**src/rtl/gpio_bank_ctrl.sv**
```systemverilog
// -----------------------------------------------------------------------------
// gpio_bank_ctrl
//
// GPIO controller for NUM_GPIO pins, organised as 32-bit register banks.
// Pad inputs are synchronised (2 flops), debounced per pin, and fed to
// per-pin rising/falling edge detectors that set sticky interrupt status.
//
// Register map per bank (reg_addr = {bank, index[2:0]}):
//   0 OUT (rw)   1 OE (rw)      2 IN (ro, debounced)   3 OUT_SET (wo)
//   4 OUT_CLR (wo) 5 RISE_EN (rw) 6 FALL_EN (rw)      7 IRQ_STATUS (r, W1C)
//
// Ports:
//   clk, rst_n       - clock, asynchronous active-low reset
//   reg_wr, reg_rd   - single-cycle write / read strobes
//   reg_addr         - {bank, index}
//   reg_wdata        - write data
//   reg_rdata        - registered read data, valid with reg_rvalid
//   reg_rvalid       - one-cycle read-data valid, cycle after reg_rd
//   gpio_in_data     - asynchronous pad inputs
//   gpio_out_data    - pad output values (OUT flops)
//   gpio_out_enable  - pad output enables (OE flops), 1 = drive
//   irq              - OR of all interrupt status bits
// -----------------------------------------------------------------------------
module gpio_bank_ctrl #(
   parameter int unsigned NUM_GPIO        = 64,
   parameter int unsigned DEBOUNCE_CYCLES = 4,
   parameter int unsigned ADDR_W          = $clog2((NUM_GPIO + 31) / 32) + 3
) (
   input  logic                clk,
   input  logic                rst_n,
   input  logic                reg_wr,
   input  logic                reg_rd,
   input  logic [ADDR_W-1:0]   reg_addr,
   input  logic [31:0]         reg_wdata,
   output logic [31:0]         reg_rdata,
   output logic                reg_rvalid,
   input  logic [NUM_GPIO-1:0] gpio_in_data,
   output logic [NUM_GPIO-1:0] gpio_out_data,
   output logic [NUM_GPIO-1:0] gpio_out_enable,
   output logic                irq
);

   localparam int unsigned NUM_BANKS = (NUM_GPIO + 31) / 32;
   localparam int unsigned PAD_W     = NUM_BANKS * 32;
   // 0 and 1 both mean "accept on the first mismatching cycle"
   localparam int unsigned WIN       = (DEBOUNCE_CYCLES > 1) ? DEBOUNCE_CYCLES : 1;
   localparam int unsigned CNT_W     = (DEBOUNCE_CYCLES > 0) ? $clog2(DEBOUNCE_CYCLES + 1) : 1;
   localparam logic [CNT_W-1:0] CNT_LAST = CNT_W'(WIN - 1);

   localparam logic [2:0] IDX_OUT     = 3'd0;
   localparam logic [2:0] IDX_OE      = 3'd1;
   localparam logic [2:0] IDX_IN      = 3'd2;
   localparam logic [2:0] IDX_OUT_SET = 3'd3;
   localparam logic [2:0] IDX_OUT_CLR = 3'd4;
   localparam logic [2:0] IDX_RISE_EN = 3'd5;
   localparam logic [2:0] IDX_FALL_EN = 3'd6;
   localparam logic [2:0] IDX_STATUS  = 3'd7;

   // ---------------------------------------------------------------------------
   // State
   // ---------------------------------------------------------------------------
   logic [NUM_GPIO-1:0] out_q, oe_q, rise_q, fall_q, status_q;
   logic [NUM_GPIO-1:0] out_n, oe_n, rise_n, fall_n, status_n;
   logic [NUM_GPIO-1:0] sync1_q, sync2_q;
   logic [NUM_GPIO-1:0] filt_q, filt_n;

   // ---------------------------------------------------------------------------
   // Address decode
   // ---------------------------------------------------------------------------
   logic [2:0]          idx;
   logic [31:0]         bank_idx;
   logic                bank_ok;
   logic [NUM_GPIO-1:0] wmask;   // pins belonging to the addressed bank
   logic [NUM_GPIO-1:0] wbits;   // write data aligned to pins, masked to bank

   assign idx = reg_addr[2:0];

   always_comb begin
      bank_idx = 32'(reg_addr) >> 3;
      bank_ok  = (bank_idx < NUM_BANKS);
   end

   // Pins at or above NUM_GPIO have no flops, so writes to them vanish here.
   always_comb begin
      wmask = '0;
      wbits = '0;
      for (int unsigned i = 0; i < NUM_GPIO; i++) begin
         wmask[i] = bank_ok && (bank_idx == (i / 32));
         wbits[i] = wmask[i] & reg_wdata[i % 32];
      end
   end

   // ---------------------------------------------------------------------------
   // Register next-state
   // ---------------------------------------------------------------------------
   always_comb begin
      out_n  = out_q;
      oe_n   = oe_q;
      rise_n = rise_q;
      fall_n = fall_q;
      if (reg_wr) begin
         case (idx)
            IDX_OUT:     out_n  = (out_q  & ~wmask) | wbits;
            IDX_OE:      oe_n   = (oe_q   & ~wmask) | wbits;
            IDX_OUT_SET: out_n  = out_q | wbits;
            IDX_OUT_CLR: out_n  = out_q & ~wbits;
            IDX_RISE_EN: rise_n = (rise_q & ~wmask) | wbits;
            IDX_FALL_EN: fall_n = (fall_q & ~wmask) | wbits;
            default: ;
         endcase
      end
   end

   // W1C is applied first and new edge events are OR-ed in afterwards, so a
   // coincident event keeps its status bit set.
   always_comb begin
      status_n = status_q;
      if (reg_wr && (idx == IDX_STATUS)) begin
         status_n = status_q & ~wbits;
      end
      status_n = status_n
               | (rise_q & ~filt_q &  filt_n)
               | (fall_q &  filt_q & ~filt_n);
   end

   always_ff @(posedge clk or negedge rst_n) begin
      if (!rst_n) begin
         out_q    <= '0;
         oe_q     <= '0;
         rise_q   <= '0;
         fall_q   <= '0;
         status_q <= '0;
      end else begin
         out_q    <= out_n;
         oe_q     <= oe_n;
         rise_q   <= rise_n;
         fall_q   <= fall_n;
         status_q <= status_n;
      end
   end

   // ---------------------------------------------------------------------------
   // Input synchroniser and debounce
   // ---------------------------------------------------------------------------
   always_ff @(posedge clk or negedge rst_n) begin
      if (!rst_n) begin
         sync1_q <= '0;
         sync2_q <= '0;
         filt_q  <= '0;
      end else begin
         sync1_q <= gpio_in_data;
         sync2_q <= sync1_q;
         filt_q  <= filt_n;
      end
   end

   for (genvar i = 0; i < NUM_GPIO; i++) begin : g_deb
      logic [CNT_W-1:0] cnt;

      // Accept the synchronised value once it has differed from filt for a
      // full window; any cycle of agreement restarts the count.
      assign filt_n[i] = ((sync2_q[i] != filt_q[i]) && (cnt == CNT_LAST))
                         ? sync2_q[i] : filt_q[i];

      always_ff @(posedge clk or negedge rst_n) begin
         if (!rst_n) begin
            cnt <= '0;
         end else if (sync2_q[i] == filt_q[i]) begin
            cnt <= '0;
         end else if (cnt == CNT_LAST) begin
            cnt <= '0;
         end else begin
            cnt <= cnt + CNT_W'(1);
         end
      end
   end

   // ---------------------------------------------------------------------------
   // Read path
   // ---------------------------------------------------------------------------
   logic [PAD_W-1:0] out_pad, oe_pad, in_pad, rise_pad, fall_pad, status_pad;
   logic [PAD_W-1:0] sel_pad;
   logic [31:0]      rd_word;

   assign out_pad    = PAD_W'(out_q);
   assign oe_pad     = PAD_W'(oe_q);
   assign in_pad     = PAD_W'(filt_q);
   assign rise_pad   = PAD_W'(rise_q);
   assign fall_pad   = PAD_W'(fall_q);
   assign status_pad = PAD_W'(status_q);

   always_comb begin
      case (idx)
         IDX_OUT:     sel_pad = out_pad;
         IDX_OE:      sel_pad = oe_pad;
         IDX_IN:      sel_pad = in_pad;
         IDX_RISE_EN: sel_pad = rise_pad;
         IDX_FALL_EN: sel_pad = fall_pad;
         IDX_STATUS:  sel_pad = status_pad;
         default:     sel_pad = '0;   // OUT_SET / OUT_CLR are write-only
      endcase
   end

   always_comb begin
      rd_word = '0;
      for (int unsigned b = 0; b < NUM_BANKS; b++) begin
         if (bank_ok && (bank_idx == b)) begin
            rd_word = sel_pad[b*32 +: 32];
         end
      end
   end

   // Read data is captured from the current flops, so a same-cycle write to
   // the same address is observed only by later reads.
   always_ff @(posedge clk or negedge rst_n) begin
      if (!rst_n) begin
         reg_rdata  <= '0;
         reg_rvalid <= 1'b0;
      end else begin
         reg_rvalid <= reg_rd;
         if (reg_rd) begin
            reg_rdata <= rd_word;
         end
      end
   end

   // ---------------------------------------------------------------------------
   // Outputs
   // ---------------------------------------------------------------------------
   assign gpio_out_data   = out_q;
   assign gpio_out_enable = oe_q;
   assign irq             = |status_q;

endmodule

```
**config.mk**
```make
export PLATFORM = asap7
export DESIGN_NAME = gpio_bank_ctrl
export DESIGN_NICKNAME = d
export VERILOG_FILES = /design/src/rtl/gpio_bank_ctrl.sv
export SDC_FILE = /design/constraint.sdc
export NUM_CORES = 1
export LEC_CHECK = 0
export BUFFER_PORTS_ARGS = -buffer_cell BUFx4_ASAP7_75t_R
export CORE_MARGIN = 2
export CORE_UTILIZATION = 30
export CORNER = BC
export CTS_CLUSTER_SIZE = 16
export DETAILED_ROUTE_END_ITERATION = 10
export SLEW_MARGIN = 20
export SYNTH_ARGS = -nofsm -noshare
export SYNTH_HDL_FRONTEND = slang
export SYNTH_SLANG_ARGS = --single-unit
```
**constraint.sdc**
```tcl
# times in ps, capacitances in fF
create_clock -name clk -period 290 [get_ports clk]
set_input_delay 58 -clock clk [delete_from_list [all_inputs] [get_ports clk]]
set_output_delay 58 -clock clk [all_outputs]
set_load 5 [all_outputs]
```
Yosys cells after proc, flatten, opt, wreduce, memory -nomap -nowiden:

Index checks and enable logic that the tools add are counted.

* register bits: 737
* input port bits: 104

* $add $sub $neg: 64
* $lt $le $gt $ge: 1
* equal/unequal tests: 199
* muxes and demuxes: 197
* bitwise logic cells: 85
* reduce and logical (&&, ||, !) cells: 75

Operators by type and width (number)
* AND 64 bit: 10
* OR 64 bit: 7
* 2-to-1 mux 3 bit: 128
* case mux 64 bit (6 select lines): 1
* NOT 64 bit: 4
* == test 3 x 2 -> 1 bit, second input constant: 66
* adder 3 x 1 -> 3 bit, second input constant: 64
* case mux 64 bit (3 select lines): 1
* logical AND 1 bit: 67
* AND 1 bit: 64
* == test 1 bit: 64
* 2-to-1 mux 1 bit: 64
* 2-to-1 mux 32 bit: 2
* 2-to-1 mux 64 bit: 1
* inequality test 1 bit: 64
* OR reduction 64 bit: 1
* logical NOT 32 bit: 1
* == test 3 bit, second input constant: 4
* AND reduction 2 bit: 4
* == test 3 x 1 -> 1 bit, second input constant: 1
* logical NOT 3 bit: 1
* nonzero test 3 bit: 1
* < comparator 1 x 2 -> 1 bit, second input constant: 1

Longest topological paths before layout:

Gate-level depths: netlist of the first run.

* depth in word-level cells: 8
* mapped depth: 8

Worst setup path before layout of the first run:

No wires, ideal clock.

* path kind: input -> register
* start: input reg_addr[2]
* end: register reg_rdata[27]
* data arrival time: 195.2 ps
* data required time: 274.4 ps
* setup slack: 79.2 ps
* stages: 7
* path buffers: 3
* cell sequence: BUFx6f > BUFx6f > OR3x1 > BUFx3 > OA22x2 > OA211x2 > OAI22x1

* cells in the longest elaborated chain, start to end: 4

Ends and longest elaborated chain
* from (decl): line 33 `input logic [ADDR_W-1:0] reg_addr,`
* == test 3 bit (tied with other cells): line 193 `case (idx)`
* case mux 64 bit (6 select lines) (*): line 193
* 2-to-1 mux 32 bit: line 207 `if (bank_ok && (bank_idx == b)) begin`
* 2-to-1 mux 32 bit (*): line 207
* to (signal assigned): line 222 `reg_rdata <= rd_word;`
* to (decl): line 35 `output logic [31:0] reg_rdata,`

Mark *: on every way between the ends. The rest lies on a longest branch, timed or not.
A chain may end at the register's enable or synchronous reset.

Final worst setup path of the first run:

* start: register status_q[29] (netlist: status_pad[29])
* end: output irq

* cells in the longest elaborated chain, start to end: 1

Ends and longest elaborated chain
* from (decl): line 62 `logic [NUM_GPIO-1:0] out_q, oe_q, rise_q, fall_q, status_q;`
* from (signal assigned): line 138 `status_q <= status_n;`
* OR reduction 64 bit: line 232 `assign irq = |status_q;`
* to (decl): line 40 `output logic irq`

No other way between the ends.

==> impl_metrics.tcl, run 1 <==
set metrics [dict create \
    die_h_microns 45.4 \
    slew_headroom_pct 29.5 \
    async_reset_ff_share_pct 100 \
    status "complete, but fails checks" \
    skew_ps 9.31 \
    start_util_pct 30.3 \
    dieArea_sq_um 2060 \
    worst_ep_required_time_ps 232 \
    cts_tree "built" \
    wirelength_microns 15300 \
    max_cap_viol_count 0 \
    layout_setup_ws_ps -37.4 \
    end_kind "output port" \
    core-area_sq_um 1700 \
    worstHoldStart "reg_wdata[23]" \
    fmax_mhz 3050 \
    num_rows 152 \
    cp-start-kind "flip-flop" \
    cts_max_level 2 \
    period_share_pct 113 \
    cp_data_arrival_time_ps 269 \
    clock_path_buffers 3 \
    pin_count 266 \
    power_density_nw_per_um2 21800 \
    critical_path_class "reg2out" \
    numCtsBuffers 52 \
    via_per_inst 7.56 \
    reg2reg_from "filt_q[61]" \
    synth_cells 3331 \
    cp_max_fo 3 \
    setup_viol_count_final 1 \
    maxSlewViolCount 0 \
    cts.sinks 737 \
    grt-ovfl-total 0 \
    path_clk_slew_ps 12 \
    yosysSeqAreaShare_pct 54.4 \
    ys_types 44 \
    fin_nets 4644 \
    hold_path_depth 2 \
    crit_start "status_pad[29]" \
    syn_area_sq_um 514 \
    r2r_cells 5 \
    hold_violations 0 \
    leakage_uw 0.290 \
    gp_congestion 0.584 \
    peakVddDrop_v 0.00869 \
    area_delta_synth_final_pct 19.7 \
    grt_max_degree 82 \
    grt_pass1_wl_microns 21500 \
    diodes 0 \
    fin_util_pct 36.3 \
    period_minus_slack_ps 327 \
    drt_iter0_markers 1103 \
    die_x_microns 45.4 \
    pre_cts_ws_ps 7.58 \
    rsz0062_at_grt "yes" \
    io_buffers 265 \
    min_path_type "in2reg" \
    clkLatencyLatePin_ps 82 \
    dp_hpwl_microns 11300 \
    drc 0 \
    ys.flop_type "DFFASRHQNx1" \
    worst_slew_pin_slew_ps 226 \
    ys_ff_latch 737 \
    track_usage_pct 8.63 \
    routedWlPerCell_microns 3.10 \
    first_pass_iters 4 \
    cts-root-buf "BUFx8" \
    ant_nets 0 \
    grt_pass1_vias 31559 \
    vias 37205 \
    syn_area_per_cell_sq_um 0.154 \
    ys_warn_count 1 \
    violations "negative setup slack" \
    drive_gt1_share_pct 27.6 \
]
==> power breakdown <==
part,switching (uW),total [uW],internal [uW]
logic,1970,4460,2490
registers,1190,5880,4690
clock network,1410,3040,1630
total,4580,13400,8820
==> Yosys cell counts (all sizes together), types with 24 or more instances <==
library cell | instances | share of area (%)
DFFASRHQN | 737 | 54
INV | 441 | 3.8
AO21 | 405 | 6.9
NOR2 | 291 | 5.0
AND2 | 216 | 3.7
NAND2 | 190 | 3.3
OR3 | 184 | 3.1
BUF | 183 | 2.9
XOR2 | 128 | 4.0
OA21 | 103 | 2.0
OA211 | 87 | 2.0
OAI21 | 81 | 1.8
AO32 | 78 | 1.8
OR4 | 46 | 0.91
OAI22 | 29 | 0.82
AO221 | 24 | 0.68
==> final cells by class <==
cell class	count	area, sq um
clock buffer	54	16.4
clock inverter	3	0.642
fill	7903	1080
inverter	441	19.3
multi-input combinational	1969	200
sequential	737	279
tap	381	11.1
tie	737	32.2
timing repair buffer	602	55.6
==> timing repair <==
item                                   in CTS  in global routing
pin swaps                                   1                  1
resized for setup                           2                  0
setup buffers                               3                  1
hold buffers                              226                  0
endpoints found under the hold margin     230                  0
setup endpoints to repair                   1                  1
==> logic make-up after synthesis <==
logic type             count (synthesis)  synth area share, %
flip-flops                           737                 54.4
AND/OR/NAND/NOR                      972                 16.9
AO/OA/AOI/OAI                        869                 18.1
buffers and inverters                624                 6.63
other                                  1              0.00852
XOR/XNOR                             128                 4.00
==> layer usage <==
layer	global-route usage, %	routed length, microns
M4	3.69	2120
M6	0	0
M3	16.6	7050
M5	1.73	486
M2	20.3	5630
M7	0	0
==> flip-flops by register name, summed over array words and instances, names as in the netlist <==
signal / count
status_pad: 64
rise_pad: 64
gpio_out_data: 64
fall_pad: 64
sync2_q: 64
g_deb.cnt: 192
reg_rvalid: 1
filt_q: 64
gpio_out_enable: 64
reg_rdata: 32
sync1_q: 64
==> final timing paths <==
| check | endpoint | slack [ps] |
|---|---|---|
| min reg2reg | sync2_q[1] | 25 |
| min | fall_pad[23] | 12 |
| max | irq | -37 |
| min in group asynchronous | g_deb[61].cnt[0] | 12 |
| max reg2reg | reg_rdata[29] | 121 |
| max in group asynchronous | rise_pad[50] | 193 |
==> stage by stage <==
step | TNS [ps] | std cells | hold WS [ps] | cell area (sq um) | total power [uW]
after floorplan | 0 | 4067 | 30.8 | 546 | 9210
after global placement | 0 | 4637 | 31.0 | 581 | 10200
after detailed placement | 0 | 4637 | 31.1 | 581 | 10300
after CTS | -45.8 | 4923 | 1.59 | 615 | 13400
after global routing | -45.2 | 4924 | 4.19 | 615 | 13800
final | -37.4 | 4924 | 11.7 | 615 | 13400
==> cells in the final DEF (no fill, tap or decap), types with 3 or more instances in the layout <==
cell | Yosys | routed
BUFx8 | 0 | 6
OA33x2 | 5 | 5
AO22x1 | 8 | 8
AND5x1 | 9 | 9
INVx2 | 2 | 3
OA21x2 | 103 | 103
OR2x2 | 7 | 7
INVx1 | 439 | 438
OA22x2 | 10 | 10
OA222x2 | 11 | 11
AO31x2 | 10 | 10
BUFx2 | 142 | 226
BUFx4 | 0 | 263
BUFx3 | 27 | 74
OR4x1 | 46 | 46
AND2x2 | 215 | 215
NOR2x1 | 289 | 289
TIEHIx1 | 1 | 737
AOI221x1 | 3 | 3
XOR2x2 | 128 | 128
OA211x2 | 87 | 87
BUFx16f | 0 | 48
BUFx6f | 13 | 38
OAI21x1 | 81 | 81
OR3x1 | 184 | 184
AND3x1 | 10 | 9
AO21x1 | 405 | 405
DFFASRHQNx1 | 737 | 737
AO32x1 | 78 | 78
NAND2x1 | 188 | 188
AND4x2 | 1 | 3
AND4x1 | 15 | 13
AOI21x1 | 5 | 5
AO221x1 | 24 | 24
OAI22x1 | 29 | 29
==> critical path, stage by stage, from the launching register on <==
cell and delay, ps:
DFFASRHQNx1 53, AND4x1 26, AND5x1 40, AND4x1 32
NAND2x1 14, BUFx6f 18
Power figures use the tool's default switching activity.
==> run 2: changes to the inputs <==
==> constraint.sdc (replaced) <==
# times in ps, capacitances in fF
create_clock -name clk -period 264 [get_ports clk]
set_input_delay 52.8 -clock clk [delete_from_list [all_inputs] [get_ports clk]]
set_output_delay 52.8 -clock clk [all_outputs]
set_load 5 [all_outputs]
==> run 2 against run 1 <==
Compared with the run above:
- the flow still finishes with violations (negative setup slack)
- wire length rose by 0.63%
- non-clock buffer count grew 24
- cell count up 0.45%
- cell area rose by 0.41%
- clock-buffer cell count unchanged
- clock power grew 8.2%
- die area unchanged
- combinational power rose by 12%
- critical endpoint unchanged
- largest cell class unchanged
- largest power group unchanged
==> impl_metrics.tcl, run 2 (synthesis gave the netlist of run 1 again) <==
set metrics [dict create \
    period_share_pct 116 \
    io_buffers 265 \
    cp_top_family "simple AND/OR/NAND/NOR gates" \
    critical_path_class "reg2out" \
    power_frac_comb_pct 33.9 \
    drive_gt1_share_pct 28.0 \
    cts_tree "built" \
    peakVddDrop_v 0.00695 \
    pin_count 266 \
    power_density_nw_per_um2 23900 \
    wirelength_microns 15400 \
    violations "negative setup slack" \
    path_buf_inv 1 \
    power.switching_uw 5030 \
    cts-root-buf "BUFx8" \
    drc 0 \
    intPower_uw 9710 \
    min_path_type "in2reg" \
    final_cell_mix "DFFASRHQNx1, TIEHIx1, INVx1" \
    critical_path.cell_chain "AND4x1, AND5x1, AND4x1, NAND2x1, BUFx6f" \
    track_usage_pct 8.66 \
    status "complete, but fails checks" \
    rsz0062_at_grt "yes" \
    core-area_sq_um 1700 \
    area_delta_synth_final_pct 20.2 \
    cp_common_cell "AND4x1" \
    layout_setup_ws_ps -41.7 \
    worst_ep_required_time_ps 211 \
    vias 37524 \
    start_util_pct 30.3 \
    worst_slew_pin_slew_ps 238 \
    largest-register "g_deb.cnt" \
    grt_max_degree 93 \
    pwr-share-clk_pct 22.3 \
    dieArea_sq_um 2060 \
    diodes 0 \
    largest_reg_flops 192 \
    fillers 7886 \
    via_per_inst 7.59 \
    grt-ovfl-total 0 \
    numCtsBuffers 52 \
    pre_cts_ws_ps 8.38 \
    seqPwrFrac_pct 43.8 \
    ant_nets 0 \
    clock_path_buffers 3 \
    grt_pass1_vias 31379 \
    end_kind "output port" \
    fin_nets 4668 \
    num_rows 152 \
    hold_violations 0 \
    cts_max_level 2 \
    swShare_pct 34.1 \
    maxSlewViolCount 0 \
    cp_data_arrival_time_ps 253 \
    dp_hpwl_microns 11400 \
    die_h_microns 45.4 \
    cp_max_fo 3 \
    max_cap_viol_count 0 \
    first_pass_iters 5 \
    fin_util_pct 36.4 \
    clkLatencyLatePin_ps 81 \
    drt_iter0_markers 1118 \
    cp-start-kind "flip-flop" \
    cts.sinks 737 \
    gp_congestion 0.590 \
    leakage_uw 0.292 \
    grt_pass1_wl_microns 21500 \
    slew_headroom_pct 25.7 \
    skew_ps 8.21 \
    crit_slowest_cell "DFFASRHQNx1" \
    path_clk_slew_ps 12 \
    crit_path_max_incr_delay_ps 55 \
    die_x_microns 45.4 \
    setup_viol_count_final 1 \
    fmax_mhz 3270 \
    routedWlPerCell_microns 3.11 \
    period_minus_slack_ps 306 \
]
## run 2: cell types whose count changed in the layout (fill, tap and decap cells not counted)
cell        previous run  this run
CKINVDCx10             1         0
BUFx6f                38        44
INVx8                  2         0
AND5x2                 0         2
INVx11                 0         1
BUFx2                226       231
BUFx24                 0         1
BUFx8                  6         5
BUFx3                 74        87
AND5x1                 9         7
## run 2: worst paths after layout
path | start | end | slack (ps) | cells past startpoint
max | status_pad[33] | irq | -42 | 5
min in group asynchronous | rst_n | g_deb[24].cnt[1] | 18 | 4
min reg2reg | sync1_q[56] | sync2_q[56] | 25 | 1
min | reg_wdata[18] | gpio_out_enable[18] | 11 | 3
max reg2reg | status_pad[47] | reg_rdata[15] | 91 | 6
max in group asynchronous | rst_n | rise_pad[5] | 134 | 4
## run 2: tightest hold or removal path: cells and delay by family
kind | cells | cell delay, ps
buffers and inverters | 2 | 32
AOI/OAI and AO/OA | 1 | 19
## run 2: what timing repair did
action / in CTS / in global routing
pin swaps: 7 / 2
gates cloned: 0 / 0
hold buffers: 230 / 0
endpoints found under the setup margin: 1 / 1
setup buffers: 12 / 3
resized for setup: 3 / 1
hold endpoints to repair: 382 / 0
## run 2: metrics by stage
step / std cells / TNS (ps) / hold WS [ps] / area (sq um) / power, uW
after floorplan: 4067 / 0 / 30.8 / 546 / 10100
after global placement: 4646 / 0 / 31.0 / 582 / 11300
after detailed placement: 4646 / 0 / 31.1 / 582 / 11300
after CTS: 4943 / -49.3 / 0.163 / 617 / 14700
after global routing: 4946 / -49.2 / 2.38 / 617 / 15200
final: 4946 / -41.7 / 10.5 / 617 / 14700
## run 2: per-layer routing
layer  routed length (microns)  track usage [%]  vias to the layer above
M1                           -                -                    12735
M2                        5670             20.7                    21631
M3                        7060             16.5                     2838
M4                        2150             3.55                      316
M5                         486             1.73                        4
M6                           4                0                        0
M7                           0                0                        -
## run 2: cell type report
type	count	area [sq um]	area share (%)
Sequential cell	737	279	45.3
Tap cell	381	11.1	1.80
Clock inverter	1	0.190	0.0307
Timing Repair Buffer	626	58.3	9.44
Inverter	441	19.3	3.13
Multi-Input combinational cell	1969	200	32.5
Clock buffer	54	16.3	2.65
Tie cell	737	32.2	5.22
## run 2: power groups by stage
| stage | combinational (uW) | sequential (uW) | clock (uW) |
|---|---|---|---|
| 2_1_floorplan | 3870 | 6250 | 0 |
| 3_3_place_gp | 4770 | 6520 | 0 |
| 3_5_place_dp | 4810 | 6530 | 0 |
| 4_1_cts | 4980 | 6440 | 3330 |
| 5_1_grt | 5210 | 6520 | 3450 |
| 6_report | 4990 | 6460 | 3290 |
==> run 3: changes to the inputs <==
--- a/config.mk
+++ b/config.mk
@@ -11,6 +11,7 @@
 export CORNER = BC
 export CTS_CLUSTER_SIZE = 16
 export DETAILED_ROUTE_END_ITERATION = 10
+export REMOVE_ABC_BUFFERS = 1
 export SLEW_MARGIN = 20
 export SYNTH_ARGS = -nofsm -noshare
 export SYNTH_HDL_FRONTEND = slang
==> run 3 against run 2 <==
Compared with the run above:
- the run still ends with negative setup slack unresolved
- die area unchanged
- core utilization grew 0.27 points
- via count hardly changed
- global-route usage down 0.11 points
- clock power up 2%
- first-iteration DRC count is 9.8% lower
- wire length shrank 1.5%
- cell count increased by 0.91%
- sequential power shrank 0.6%
- sequential cell count stayed put
- power about the same
==> impl_metrics.tcl, run 3 (synthesis gave the netlist of run 1 again) <==
set metrics [dict create \
    clkLatencyLatePin_ps 83 \
    first_pass_iters 4 \
    num_rows 152 \
    max_cap_viol_count 0 \
    worstReg2RegEnd "reg_rdata[17]" \
    dpl-instance-area_sq_um 583 \
    io_buffers 265 \
    cts_max_level 2 \
    r2r_setup_slack_ps 94 \
    dieArea_sq_um 2060 \
    cp-start-kind "flip-flop" \
    vias 37561 \
    layout_setup_ws_ps -39.7 \
    cp_data_arrival_time_ps 251 \
    grt_pass1_vias 31795 \
    dp_hpwl_microns 10800 \
    via_per_inst 7.53 \
    reg2reg_from "status_pad[17]" \
    critical_path_class "reg2out" \
    r2r_cells 6 \
    die_h_microns 45.4 \
    fmax_mhz 3290 \
    period_minus_slack_ps 304 \
    ant_nets 0 \
    multi_input_area_sq_um 201 \
    area_delta_synth_final_pct 21.1 \
    gp_congestion 0.582 \
    peakVddDrop_v 0.00730 \
    rsz0062_at_grt "yes" \
    skew_ps 8.91 \
    hold_path_depth 3 \
    drt_iter0_markers 1008 \
    hold_ws_ps 6.14 \
    fin_util_pct 36.7 \
    worst_slew_pin_slew_ps 168 \
    hold_violations 0 \
    grt_max_degree 66 \
    wirelength_microns 15200 \
    maxSlewViolCount 0 \
    grt_pass1_wl_microns 21300 \
    fillers 8108 \
    power_density_nw_per_um2 23700 \
    period_share_pct 115 \
    cts-root-buf "BUFx8" \
    routedWlPerCell_microns 3.04 \
    path_clk_slew_ps 15 \
    seq_area_sq_um 279 \
    leakage_uw 0.295 \
    fin_nets 4711 \
    pin_count 266 \
    slew_headroom_pct 47.5 \
    drc 0 \
    track_usage_pct 8.55 \
    die_x_microns 45.4 \
    numCtsBuffers 52 \
    grt-ovfl-total 0 \
    cts.sinks 737 \
    cp_max_fo 2 \
    setup_viol_count_final 1 \
    fin_area_sq_um 622 \
    drive_gt1_share_pct 28.8 \
    holdPathEnd "rise_pad[2]" \
    largest-register "g_deb.cnt" \
    fin_tns_setup_ps -39.7 \
    diodes 0 \
    clock_path_buffers 3 \
    violations "negative setup slack" \
    worst_ep_required_time_ps 211 \
    end_kind "output port" \
    core-area_sq_um 1700 \
    min_path_type "in2reg" \
    worstHoldStart "reg_wdata[2]" \
    largest_reg_flops 192 \
    final_cell_mix "DFFASRHQNx1, TIEHIx1, INVx1" \
    status "complete, but fails checks" \
    cts_tree "built" \
    start_util_pct 30.3 \
]
## run 3: worst max path at each step
stage                               from             to  slack (ps)  depth (start not counted)
after floorplan              reg_addr[3]    fall_pad[0]        -254                          3
after global placement       reg_addr[1]  reg_rdata[17]          -2                          7
after detailed placement     reg_addr[0]  reg_rdata[19]          -3                          7
after CTS                  status_pad[4]            irq         -50                          5
after global routing      status_pad[48]            irq         -50                          5
final                     status_pad[58]            irq         -40                          5
## run 3: metal layers
metal  global-route usage [%]  vias up  routed length [microns]
M7                          0        -                        0
M6                          0        0                        0
M5                       1.83        2                      515
M4                       2.82      287                     1810
M3                       17.0     2605                     7220
M2                       20.2    21844                     5600
M1                          -    12823                        -
## run 3: power breakdown
group          switching, uW  leakage [uW]  internal, uW
Clock                   1540        0.0170          1790
Sequential              1260        0.0848          5150
Combinational           2160         0.194          2830
## run 3: repair_timing
item,CTS,global route
hold buffers,255,0
hold endpoints to repair,403,0
gates resized for setup,6,2
setup buffers,21,6
endpoints found under the setup margin,1,1
pin swaps,8,7
## run 3: per-stage QoR
| step | setup slack (ps) | total power (uW) | std cells |
|---|---|---|---|
| 2_1_floorplan | -254 | 10000 | 3884 |
| 3_3_place_gp | -2.40 | 11200 | 4652 |
| 3_5_place_dp | -3.16 | 11300 | 4652 |
| 4_1_cts | -50.3 | 14800 | 4985 |
| 5_1_grt | -49.9 | 15200 | 4991 |
| 6_report | -39.7 | 14700 | 4991 |
## run 3: final cells by class
class	instances	area share [%]
Sequential cell	737	44.9
Multi-Input combinational cell	1969	32.3
Timing Repair Buffer	669	9.93
Tie cell	737	5.18
Inverter	441	3.11
Clock buffer	54	2.64
Tap cell	381	1.79
Clock inverter	3	0.103
## run 3: worst max-delay path, stage by stage (launching register included)
cell	delay, ps
DFFASRHQNx1	45
AND4x2	34
AND5x2	32
AND4x1	23
NAND2x1	13
BUFx6f	18
